**src/rtl/tap_mac8_pkg.sv**
```systemverilog
// Shared definitions for the tap_mac8 multiply-accumulate scanner:
// FSM state encoding and default geometry constants.
package tap_mac8_pkg;

    localparam int DEF_N    = 8;
    localparam int DEF_C    = 8;
    localparam int DEF_TAPS = 8;
    localparam int DEF_AW   = $clog2(DEF_TAPS);

    typedef enum logic [1:0] {
        ST_IDLE = 2'd0,
        ST_SCAN = 2'd1,
        ST_DONE = 2'd2
    } state_t;

endpackage

```
**src/rtl/tap_mac8_coef_rf.sv**
```systemverilog
// Coefficient register file: TAPS x C flops, synchronous write with
// enable, combinational read so the MAC sees the coefficient same-cycle.
module coef_rf #(
    parameter int C    = 8,
    parameter int TAPS = 8,
    parameter int AW   = 3
) (
    input  logic          clk,
    input  logic          rst,
    input  logic          we,
    input  logic [AW-1:0] wr_addr,
    input  logic [C-1:0]  wr_data,
    input  logic [AW-1:0] rd_addr,
    output logic [C-1:0]  rd_data
);

    logic [C-1:0] coef_q [TAPS];
    logic [C-1:0] coef_d [TAPS];

    generate
        for (genvar gi = 0; gi < TAPS; gi++) begin : g_entry
            always_comb begin
                coef_d[gi] = coef_q[gi];
                if (we && (wr_addr == AW'(gi))) begin
                    coef_d[gi] = wr_data;
                end
            end
        end
    endgenerate

    always_ff @(posedge clk) begin
        for (int i = 0; i < TAPS; i++) begin
            if (!rst) begin
                coef_q[i] <= '0;
            end else begin
                coef_q[i] <= coef_d[i];
            end
        end
    end

    assign rd_data = coef_q[rd_addr];

endmodule

```
**src/rtl/tap_mac8.sv**
```systemverilog
// Scans TAPS taps of an upstream addressable shift register, accumulates
// coef[k]*tap[k] and presents the sum with a valid/ready handshake.
module tap_mac8
    import tap_mac8_pkg::*;
#(
    parameter int N    = DEF_N,
    parameter int C    = DEF_C,
    parameter int TAPS = DEF_TAPS,
    localparam int AW  = $clog2(TAPS),
    localparam int RW  = N + C + AW
) (
    input  logic          clk,
    input  logic          rst,
    input  logic          start,
    input  logic [N-1:0]  tap_in,
    output logic [AW-1:0] addr,
    output logic          busy,
    input  logic          coef_we,
    input  logic [AW-1:0] coef_addr,
    input  logic [C-1:0]  coef_data,
    output logic [RW-1:0] result,
    output logic          valid,
    input  logic          ready
);

    state_t        state_q, state_d;
    logic [AW-1:0] addr_q, addr_d;
    logic [AW:0]   cnt_q, cnt_d;
    logic [RW-1:0] acc_q, acc_d;
    logic [RW-1:0] result_q, result_d;
    logic          valid_q, valid_d;

    logic [AW-1:0]  coef_rd_addr;
    logic [C-1:0]   coef_rd;
    logic [N+C-1:0] prod;
    logic [RW-1:0]  acc_sum;
    logic           cnt_last;

    coef_rf #(
        .C    (C),
        .TAPS (TAPS),
        .AW   (AW)
    ) u_coef_rf (
        .clk     (clk),
        .rst     (rst),
        .we      (coef_we && (state_q == ST_IDLE)),
        .wr_addr (coef_addr),
        .wr_data (coef_data),
        .rd_addr (coef_rd_addr),
        .rd_data (coef_rd)
    );

    // tap_in lags addr by one cycle, so scan cycle k+1 pairs with coef[k]
    assign coef_rd_addr = cnt_q[AW-1:0] - AW'(1);
    assign prod         = (N+C)'(coef_rd) * (N+C)'(tap_in);
    assign acc_sum      = (cnt_q != '0) ? (acc_q + RW'(prod)) : acc_q;
    assign cnt_last     = (cnt_q == (AW+1)'(TAPS));

    always_comb begin
        state_d  = state_q;
        addr_d   = addr_q;
        cnt_d    = cnt_q;
        acc_d    = acc_q;
        result_d = result_q;
        valid_d  = valid_q;
        case (state_q)
            ST_IDLE: begin
                addr_d = '0;
                if (start) begin
                    state_d = ST_SCAN;
                    cnt_d   = '0;
                    acc_d   = '0;
                end
            end
            ST_SCAN: begin
                acc_d = acc_sum;
                cnt_d = cnt_q + (AW+1)'(1);
                if (addr_q != AW'(TAPS - 1)) begin
                    addr_d = addr_q + AW'(1);
                end
                if (cnt_last) begin
                    state_d  = ST_DONE;
                    result_d = acc_sum;
                    valid_d  = 1'b1;
                    addr_d   = '0;
                    cnt_d    = '0;
                end
            end
            ST_DONE: begin
                if (valid_q && ready) begin
                    state_d = ST_IDLE;
                    valid_d = 1'b0;
                end
            end
            default: begin
                state_d = ST_IDLE;
                addr_d  = '0;
                valid_d = 1'b0;
            end
        endcase
    end

    always_ff @(posedge clk) begin
        if (!rst) begin
            state_q  <= ST_IDLE;
            addr_q   <= '0;
            cnt_q    <= '0;
            acc_q    <= '0;
            result_q <= '0;
            valid_q  <= 1'b0;
        end else begin
            state_q  <= state_d;
            addr_q   <= addr_d;
            cnt_q    <= cnt_d;
            acc_q    <= acc_d;
            result_q <= result_d;
            valid_q  <= valid_d;
        end
    end

    assign addr   = addr_q;
    assign busy   = (state_q != ST_IDLE);
    assign result = result_q;
    assign valid  = valid_q;

endmodule

```
**config.mk**
```make
export PLATFORM = asap7
export DESIGN_NAME = tap_mac8
export DESIGN_NICKNAME = d
export VERILOG_FILES = /design/src/rtl/tap_mac8_pkg.sv /design/src/rtl/tap_mac8_coef_rf.sv /design/src/rtl/tap_mac8.sv
export SDC_FILE = /design/constraint.sdc
export NUM_CORES = 1
export LEC_CHECK = 0
export ABC_AREA = 0
export BUFFER_PORTS_ARGS = -buffer_cell BUFx3_ASAP7_75t_R
export CORE_MARGIN = 3
export CORE_UTILIZATION = 55
export CORNER = BC
export CTS_BUF_LIST = BUFx8_ASAP7_75t_R
export DETAILED_ROUTE_END_ITERATION = 7
export PLACE_DENSITY = 0.75
export SYNTH_ARGS = -nofsm -noshare
export SYNTH_HDL_FRONTEND = slang
export SYNTH_SLANG_ARGS = --single-unit
```
**constraint.sdc**
```tcl
# times in ps, capacitances in fF
create_clock -name clk -period 1150 [get_ports clk]
set_input_delay 115 -clock clk [delete_from_list [all_inputs] [get_ports clk]]
set_output_delay 115 -clock clk [all_outputs]
set_load 1 [all_outputs]
```
==> flow_summary.toml, run 1 <==
[run_status]
outcome = "completed"

[yosys]
synth-compound-area-share = 0.211
synthTopCellsByArea = "DFFHQNx1, AND3x1, FAx1"
seq_area_frac_synth = 0.270
synth_xor_area_frac = 0.0749
synth-simple-area-share = 0.249
synth_adder_area_share = 0.0917
yosysWarningCount = 1
post_synth_instance_area_um2 = 121
netlist.area_leader.share = 0.270
ys_ff_latch = 112
synth_nets = 1093
synthArstFlopShare = 0
synthCells = 1023
synth_comb_area_leader = "simple AND/OR/NAND/NOR gates"
yosys.area.top_type = "DFFHQNx1"
synth_flop_cell = "DFFHQNx1"
avgSynthCellArea_um2 = 0.118
ys_types = 45

[setup_path]
critPathKind = "flop to flop"
startpoint_type = "flop"
regToRegStartpoint = "cnt_q[0]"
reg2reg_depth = 20
cp_max_fo = 21
reg2reg_to = "acc_q[17]"
required_ps = 1194
cp.arrival_ps = 780
worst-r2r-setup-slack_ps = 414
endpoint_kind = "flop"

[hold_path]
min_to = "addr[1]"
holdCritPathClass = "flop to flop"
whs_path_depth = 1
worstHoldStart = "addr[1]"

[clocking]
insertion_delay_ps = 46
clock-sinks = 112
clockBufferDepth = 2
cts_setup_buffers = 0
clk_pin_slew_ps = 16
cts_tree = "built"
cts-hold-fix-buffers = 0
cts_max_level = 3
cts_buffers = 9
clockRootBuffer = "BUFx8"
post_cts_resized = 0

[power_and_ir_drop]
p_leak_nw = 90.6
finalPower_mw = 0.501
ir_drop_mv = 1.33
p_per_area_mw_per_mm2 = 3960

[routing]
drc = 0
vias = 8471
avgRoutedWirePerCell_um = 2.16
wl_um = 2460
wl_m2_um = 864
vias_per_cell = 7.44
drtAntennaViolNets = 0
dr_wl_m3_um = 1270
wl_m4_um = 258
drt_pass1_iterations = 4
drt_iter0_drc = 240

[grt]
grt_pass1_vias = 7795
grtUsageTotal = 0.0686
grt_pass1_wl_um = 3920
grt_max_degree = 115
grt.overflow.total = 0

[final_layout]
fin_nets = 1095
nFillCells = 1146
num_antenna_cells = 0
area_growth_pct = 4.43
multi_input_area_um2 = 75.9
final_common_cell = "INVx1"
final-seq-area_um2 = 32.7
finalInstanceArea_um2 = 126
drive_above_1_share = 0.282
layout_common_cells = "INVx1, DFFHQNx1, AND3x1"

[timing]
maxSlewViolCount = 0
clock.fmax_mhz = 1360
report.final.setup_viol = 0
skew_ps = 4.67
maxSlewHeadroom = 0.212
tightestPinTransition_ps = 252
period_share = 0.640
finalCriticalPeriod_ps = 736
fin_tns_setup_ps = 0
hold_violations = 0
rsz0062_at_grt = "no"

[floorplanning]
pin_count = 48
die_x_um = 20.8
dieArea_um2 = 434
die_h_um = 20.8
start_util = 0.561
core_area_um2 = 216
rows = 54

[flow_run]
max_cap_violations = 0

[placed_design]
gp_congestion = 0.545
io_buffers = 47
post_dp_cell_area_um2 = 124
dp_hpwl_um = 1860
-- registers in the layout, summed over array words and instances, names as in the netlist --
signal,cells
valid,1
acc_q,19
cnt_q,4
state_q,2
addr,3
u_coef_rf.coef_q,64
result,19
-- critical path, cell delays in order (launching register included) --
cell,delay [ps]
DFFHQNx1,83
INVx1,65
OA211x2,54
AO21x1,17
OA21x2,28
NAND2x1,18
FAx1,51
FAx1,40
INVx1,13
FAx1,29
INVx1,14
FAx1,90
OA211x2,57
AOI221x1,13
OA211x2,26
AO221x1,26
NAND3x1,12
AO32x1,25
AO32x1,23
XNOR2x1,17
AO32x1,23
-- Yosys cell counts (all sizes together), types with 11 or more instances --
master,number
AO21,95
FA,46
INV,177
AND2,72
XOR2,11
OA211,42
AND3,111
MAJ,13
OR3,23
XNOR2,45
NOR2,20
AO32,18
OA21,27
DFFHQN,112
NAND2,90
BUF,57
-- layer usage --
metal | vias up | track usage
M7 | - | 0
M1 | 3273 | -
M5 | 2 | 0.0151
M3 | 467 | 0.146
M2 | 4679 | 0.148
M4 | 50 | 0.0204
M6 | 0 | 0
-- cells by family after synthesis --
kind of cell	count (synthesis)
flip-flops	112
XOR/XNOR	56
buffers and inverters	234
AND/OR/NAND/NOR	335
AO/OA/AOI/OAI	227
adder cells (fa/ha/maj)	59
-- area by class of cell --
class,count,area share
timing repair buffer,48,0.0332
sequential,112,0.258
clock inverter,7,0.00934
tap,108,0.0249
inverter,177,0.0614
multi-input combinational,677,0.600
clock buffer,9,0.0125
-- stage by stage --
stage	setup WS, ps	hold WS, ps	util	std cells
global route	382	48.0	0.586	1138
global placement	418	46.7	0.573	1122
detailed placement	408	46.4	0.573	1122
floorplan	480	44.1	-	1023
finish	414	46.4	0.586	1138
CTS	413	46.7	0.586	1138
-- power by group --
group | leakage (nW) | switching [mW] | total (mW) | internal [mW]
Clock | 2.03 | 0.0593 | 0.101 | 0.0414
Combinational | 70.2 | 0.132 | 0.244 | 0.112
Sequential | 18.4 | 0.00441 | 0.156 | 0.152
-- worst max-delay path by stage --
stage / from / end / slack (ps)
final: cnt_q[0] / acc_q[17] / 414
after global routing: cnt_q[0] / acc_q[17] / 382
after global placement: cnt_q[0] / acc_q[17] / 418
after CTS: cnt_q[0] / acc_q[17] / 413
after floorplan: cnt_q[1] / acc_q[17] / 480
after detailed placement: cnt_q[0] / acc_q[17] / 408
(Power assumes the default switching activity.)
==> run 2: changes to the inputs <==
--- a/config.mk
+++ b/config.mk
@@ -12,7 +12,7 @@
 export CORNER = BC
 export CTS_BUF_LIST = BUFx8_ASAP7_75t_R
 export DETAILED_ROUTE_END_ITERATION = 7
-export PLACE_DENSITY = 0.75
+export PLACE_DENSITY = 0.78
 export SYNTH_ARGS = -nofsm -noshare
 export SYNTH_HDL_FRONTEND = slang
 export SYNTH_SLANG_ARGS = --single-unit
==> constraint.sdc (replaced) <==
# times in ps, capacitances in fF
create_clock -name clk -period 600 [get_ports clk]
set_input_delay 60 -clock clk [delete_from_list [all_inputs] [get_ports clk]]
set_output_delay 60 -clock clk [all_outputs]
set_load 1 [all_outputs]
==> run 2 against run 1 <==
Against the previous run: the run now ends with negative setup slack unresolved; die area unchanged; global-route usage grew 0.079 points; routed wire length grew 6.1%; total power grew 110%; combinational power is 140% higher; worst hold slack worse by 14 ps; first-iteration DRC count increased by 48%; setup slack worse by 420 ps; clock power rose by 96%; flip-flop and latch count is the same; non-clock buffer count is 94 higher.
==> flow_summary.toml, run 2 (synthesis gave the netlist of run 1 again) <==
[run_status]
outcome = "finished with violations"
violations = "negative setup slack"

[flow_run]
max_cap_violations = 0

[grt]
grtUsageTotal = 0.0693
grt.overflow.total = 0
grt_pass1_wl_um = 4010
grt_pass1_vias = 8014
grt_max_degree = 115

[power_and_ir_drop]
p_leak_nw = 105
seqPwrFrac = 0.278
p_switching_mw = 0.398
finalPower_mw = 1.07
p_sw_frac = 0.371
ir_drop_mv = 2.65
pwr-share-clk = 0.185
power_frac_comb = 0.537
intPower_mw = 0.673
p_per_area_mw_per_mm2 = 7850

[placed_design]
gp_congestion = 0.555
io_buffers = 47
post_dp_cell_area_um2 = 129
dp_hpwl_um = 1950
pre_cts_ws_ps = -20.6

[setup_path]
endpoint_kind = "flop"
reg2reg_depth = 25
worst-r2r-setup-slack_ps = -4
reg2reg_to = "acc_q[16]"
regToRegStartpoint = "cnt_q[1]"
cp.arrival_ps = 638
critPathKind = "flop to flop"
startpoint_type = "flop"
cp_max_fo = 7
required_ps = 635

[final_layout]
finalInstanceArea_um2 = 136
area_growth_pct = 12.8
largest_register = "u_coef_rf.coef_q"
final_common_cell = "INVx1"
largest_reg_flops = 64
fin_nets = 1190
drive_above_1_share = 0.351
num_antenna_cells = 0
layout_common_cells = "INVx1, BUFx3, DFFHQNx1"
nFillCells = 1065

[floorplanning]
die_x_um = 20.8
pin_count = 48
die_h_um = 20.8
core_area_um2 = 216
start_util = 0.561
rows = 54
dieArea_um2 = 434

[timing]
rsz0062_at_grt = "yes"
report.final.setup_viol = 3
clock.fmax_mhz = 1660
finalCriticalPeriod_ps = 604
holdWs_ps = 32.2
skew_ps = 4.92
maxSlewViolCount = 0
maxSlewHeadroom = 0.259
setup_ws_ps = -3.64
fin_tns_setup_ps = -10.0
hold_violations = 0
tightestPinTransition_ps = 237
period_share = 1.01

[routing]
drtAntennaViolNets = 0
vias = 9016
avgRoutedWirePerCell_um = 2.12
drc = 0
drt_pass1_iterations = 4
vias_per_cell = 7.31
drt_iter0_drc = 356
wl_um = 2610

[hold_path]
min_to = "u_coef_rf.coef_q[0][3]"
holdCritPathClass = "primary input to flop"
whs_path_depth = 2
worstHoldStart = "coef_data[3]"

[clocking]
clock-sinks = 112
clockBufferDepth = 2
cts_max_level = 3
clockRootBuffer = "BUFx8"
insertion_delay_ps = 46
cts_buffers = 9
cts_tree = "built"
clk_pin_slew_ps = 19
==> run 2: changes by cell type in the layout (fill, tap and decap cells not counted), moves of 2 or more <==
cell     change
AND2x2       -2
AND2x4       +2
BUFx12f      +4
BUFx3       +79
BUFx4f       +4
BUFx6f       +6
INVx4        +2
INVx8        +2
NAND2x1      -7
NAND2x2      +7
==> run 2: timing repair <==
item,4_1_cts,5_1_grt
gates resized for setup,2,23
setup endpoints to repair,8,8
gates cloned,1,6
hold buffers,0,0
pin swaps,15,36
setup buffers,13,20
==> run 2: metal layers <==
layer,vias up,track usage,routed length (µm)
M1,3466,-,-
M2,4952,0.153,919
M3,536,0.146,1350
M4,62,0.0182,262
M5,0,0.0174,72
M6,0,0,0
M7,-,0,0
==> run 2: area by class of cell <==
type / count / area (µm²) / area share
inverter: 177 / 7.79 / 0.0570
clock buffer: 10 / 1.75 / 0.0128
sequential: 112 / 32.7 / 0.239
timing repair buffer: 142 / 13.6 / 0.0995
clock inverter: 6 / 0.919 / 0.00673
tap: 108 / 3.15 / 0.0231
multi-input combinational: 678 / 76.6 / 0.562
==> run 2: through the flow <==
step	util	cells
final	0.633	1233
after detailed placement	0.598	1177
after global placement	0.598	1177
after global routing	0.633	1233
after CTS	0.617	1207
after floorplan	-	1023
==> run 2: worst max-delay path by stage <==
stage | from | depth (start not counted) | end | slack [ps]
finish | cnt_q[1] | 25 | acc_q[16] | -4
floorplan | cnt_q[1] | 25 | acc_q[17] | -20
CTS | cnt_q[1] | 23 | acc_q[16] | 0.9
global route | cnt_q[1] | 23 | result[18] | -17
detailed placement | cnt_q[1] | 22 | acc_q[16] | -21
global placement | cnt_q[0] | 21 | acc_q[16] | -6
==> run 2: critical path, stage by stage, from the launching register on <==
cell and delay (ps):
DFFHQNx1 43, BUFx6f 19, BUFx12f 16, BUFx3 13, NOR2x1 7, AO21x1 18
AO21x1 15, OA21x2 26, BUFx6f 18, AND2x4 14, FAx1 44, FAx1 43
BUFx3 20, XNOR2x2 25, XNOR2x2 24, FAx1 24, FAx1 32, OA21x2 22
OAI22x1 12, AO221x1 25, MAJx2 22, OA21x2 18, MAJx2 20, AOI21x1 23
OR2x2 22, AO33x2 20
==> run 2: power by group through the flow <==
stage | registers, mW | logic, mW | clock network (mW)
3_3_place_gp | 0.308 | 0.519 | 0
2_1_floorplan | 0.305 | 0.439 | 0
5_1_grt | 0.298 | 0.597 | 0.206
6_report | 0.298 | 0.575 | 0.198
3_5_place_dp | 0.308 | 0.524 | 0
4_1_cts | 0.298 | 0.550 | 0.198
==> run 3: changes to the inputs <==
--- a/config.mk
+++ b/config.mk
@@ -12,7 +12,7 @@
 export CORNER = BC
 export CTS_BUF_LIST = BUFx8_ASAP7_75t_R
 export DETAILED_ROUTE_END_ITERATION = 7
-export PLACE_DENSITY = 0.78
+export PLACE_DENSITY = 0.75
 export SYNTH_ARGS = -nofsm -noshare
 export SYNTH_HDL_FRONTEND = slang
 export SYNTH_SLANG_ARGS = --single-unit
==> constraint.sdc (replaced) <==
# times in ps, capacitances in fF
create_clock -name clk -period 780 [get_ports clk]
set_input_delay 78 -clock clk [delete_from_list [all_inputs] [get_ports clk]]
set_output_delay 78 -clock clk [all_outputs]
set_load 1 [all_outputs]
==> run 3 against run 2 <==
Against the previous run: the flow now finishes without violations; clock-buffer cell count is 1 lower; combinational power is 37% lower; flip-flop and latch count stayed put.
==> flow_summary.toml, run 3 (synthesis gave the netlist of run 1 again) <==
[run_status]
outcome = "completed"

[timing]
maxSlewHeadroom = 0.202
maxSlewViolCount = 0
setup_ws_ps = 75.6
fin_tns_setup_ps = 0
finalCriticalPeriod_ps = 704
clock.fmax_mhz = 1420
report.final.setup_viol = 0
period_share = 0.903
skew_ps = 7.17
tightestPinTransition_ps = 255
hold_violations = 0
rsz0062_at_grt = "no"

[clocking]
clk_pin_slew_ps = 18
cts_buffers = 9
cts_tree = "built"
clockRootBuffer = "BUFx8"
cts-hold-fix-buffers = 0
post_cts_resized = 0
cts_max_level = 3
cts_setup_buffers = 0
clockBufferDepth = 2
insertion_delay_ps = 48
clock-sinks = 112

[setup_path]
crit_buf_inv = 4
path_cells = "BUFx3 -> INVx1 -> OA211x2 -> AO21x1 -> OA21x2 -> NAND2x1 -> FAx1 -> FAx1 -> INVx1 -> FAx1 -> INVx1 -> FAx1 -> OA211x2 -> AOI221x1 -> OA211x2 -> AO221x1 -> NAND3x1 -> AO32x1 -> AO32x1 -> XNOR2x1 -> AO32x1"
cp_max_fo = 21
cpPeakStageDelay_ps = 88
worst-r2r-setup-slack_ps = 76
startpoint_type = "flop"
worst_path_most_repeated_cell = "FAx1"
required_ps = 822
critPathKind = "flop to flop"
endpoint_kind = "flop"
crit_family = "compound AO/OA/AOI/OAI gates"
cp.arrival_ps = 746
crit_slowest_cell = "FAx1"

[routing]
drc = 0
drt_pass1_iterations = 4
vias = 8632
drtAntennaViolNets = 0
avgRoutedWirePerCell_um = 2.22
vias_per_cell = 7.57
wl_um = 2530
wl_m2_um = 893
wl_m4_um = 264
drt_iter0_drc = 276
dr_wl_m3_um = 1310

[flow_run]
max_cap_violations = 0

[hold_path]
holdCritPathClass = "flop to flop"

[final_layout]
final_common_cell = "INVx1"
drive_above_1_share = 0.284
area_growth_pct = 5.75
finalInstanceArea_um2 = 128
largest_register = "u_coef_rf.coef_q"
fin_nets = 1097
largest_reg_flops = 64
layout_common_cells = "INVx1, DFFHQNx1, AND3x1"
num_antenna_cells = 0

[placed_design]
gp_congestion = 0.564
pre_cts_ws_ps = 80.4
dp_hpwl_um = 1890
post_dp_cell_area_um2 = 124
io_buffers = 47

[grt]
grtUsageTotal = 0.0693
grt_max_degree = 115
grt_pass1_vias = 7733
grt.overflow.total = 0
grt_pass1_wl_um = 3970

[floorplanning]
rows = 54
dieArea_um2 = 434
pin_count = 48
start_util = 0.561
die_x_um = 20.8
die_h_um = 20.8
core_area_um2 = 216

[power_and_ir_drop]
p_per_area_mw_per_mm2 = 5900
ir_drop_mv = 1.92
p_leak_nw = 91.4
run 3: per-layer routing:
metal | up-vias | share of wire | global-route usage
M7 | - | 0 | 0
M6 | 0 | 0 | 0
M5 | 0 | 0.025 | 0.0139
M4 | 53 | 0.10 | 0.0190
M3 | 521 | 0.52 | 0.147
M2 | 4783 | 0.35 | 0.153
M1 | 3275 | - | -
run 3: report_power, final:
group	internal, mW	switching [mW]	leakage, nW
logic	0.165	0.195	70.6
registers	0.223	0.00541	18.4
clock network	0.0661	0.0997	2.39
run 3: per-stage QoR:
| step | hold slack (ps) | power [mW] | instances | util |
|---|---|---|---|---|
| after floorplan | 44.1 | 0.570 | 1023 | - |
| after global placement | 46.9 | 0.595 | 1124 | 0.574 |
| after detailed placement | 46.2 | 0.597 | 1124 | 0.574 |
| after CTS | 46.4 | 0.755 | 1140 | 0.593 |
| after global routing | 46.5 | 0.777 | 1140 | 0.593 |
| final | 45.8 | 0.754 | 1140 | 0.593 |
run 3: cell type report:
cell class              count  area, µm²
well taps                 108       3.15
clock buffers               9       1.57
repair buffers             50       4.43
multi-input cells         677       75.9
clock inverters             7       2.54
flip-flops and latches    112       32.7
inverters                 177       7.76
fillers                  1152       87.8
run 3: final timing paths:
kind	from	to	depth (start not counted)
worst min register to register	addr[1]	addr[1]	1
worst min-delay path	addr[1]	addr[1]	1
worst max register to register	cnt_q[0]	acc_q[17]	21
worst max-delay path	cnt_q[0]	acc_q[17]	21
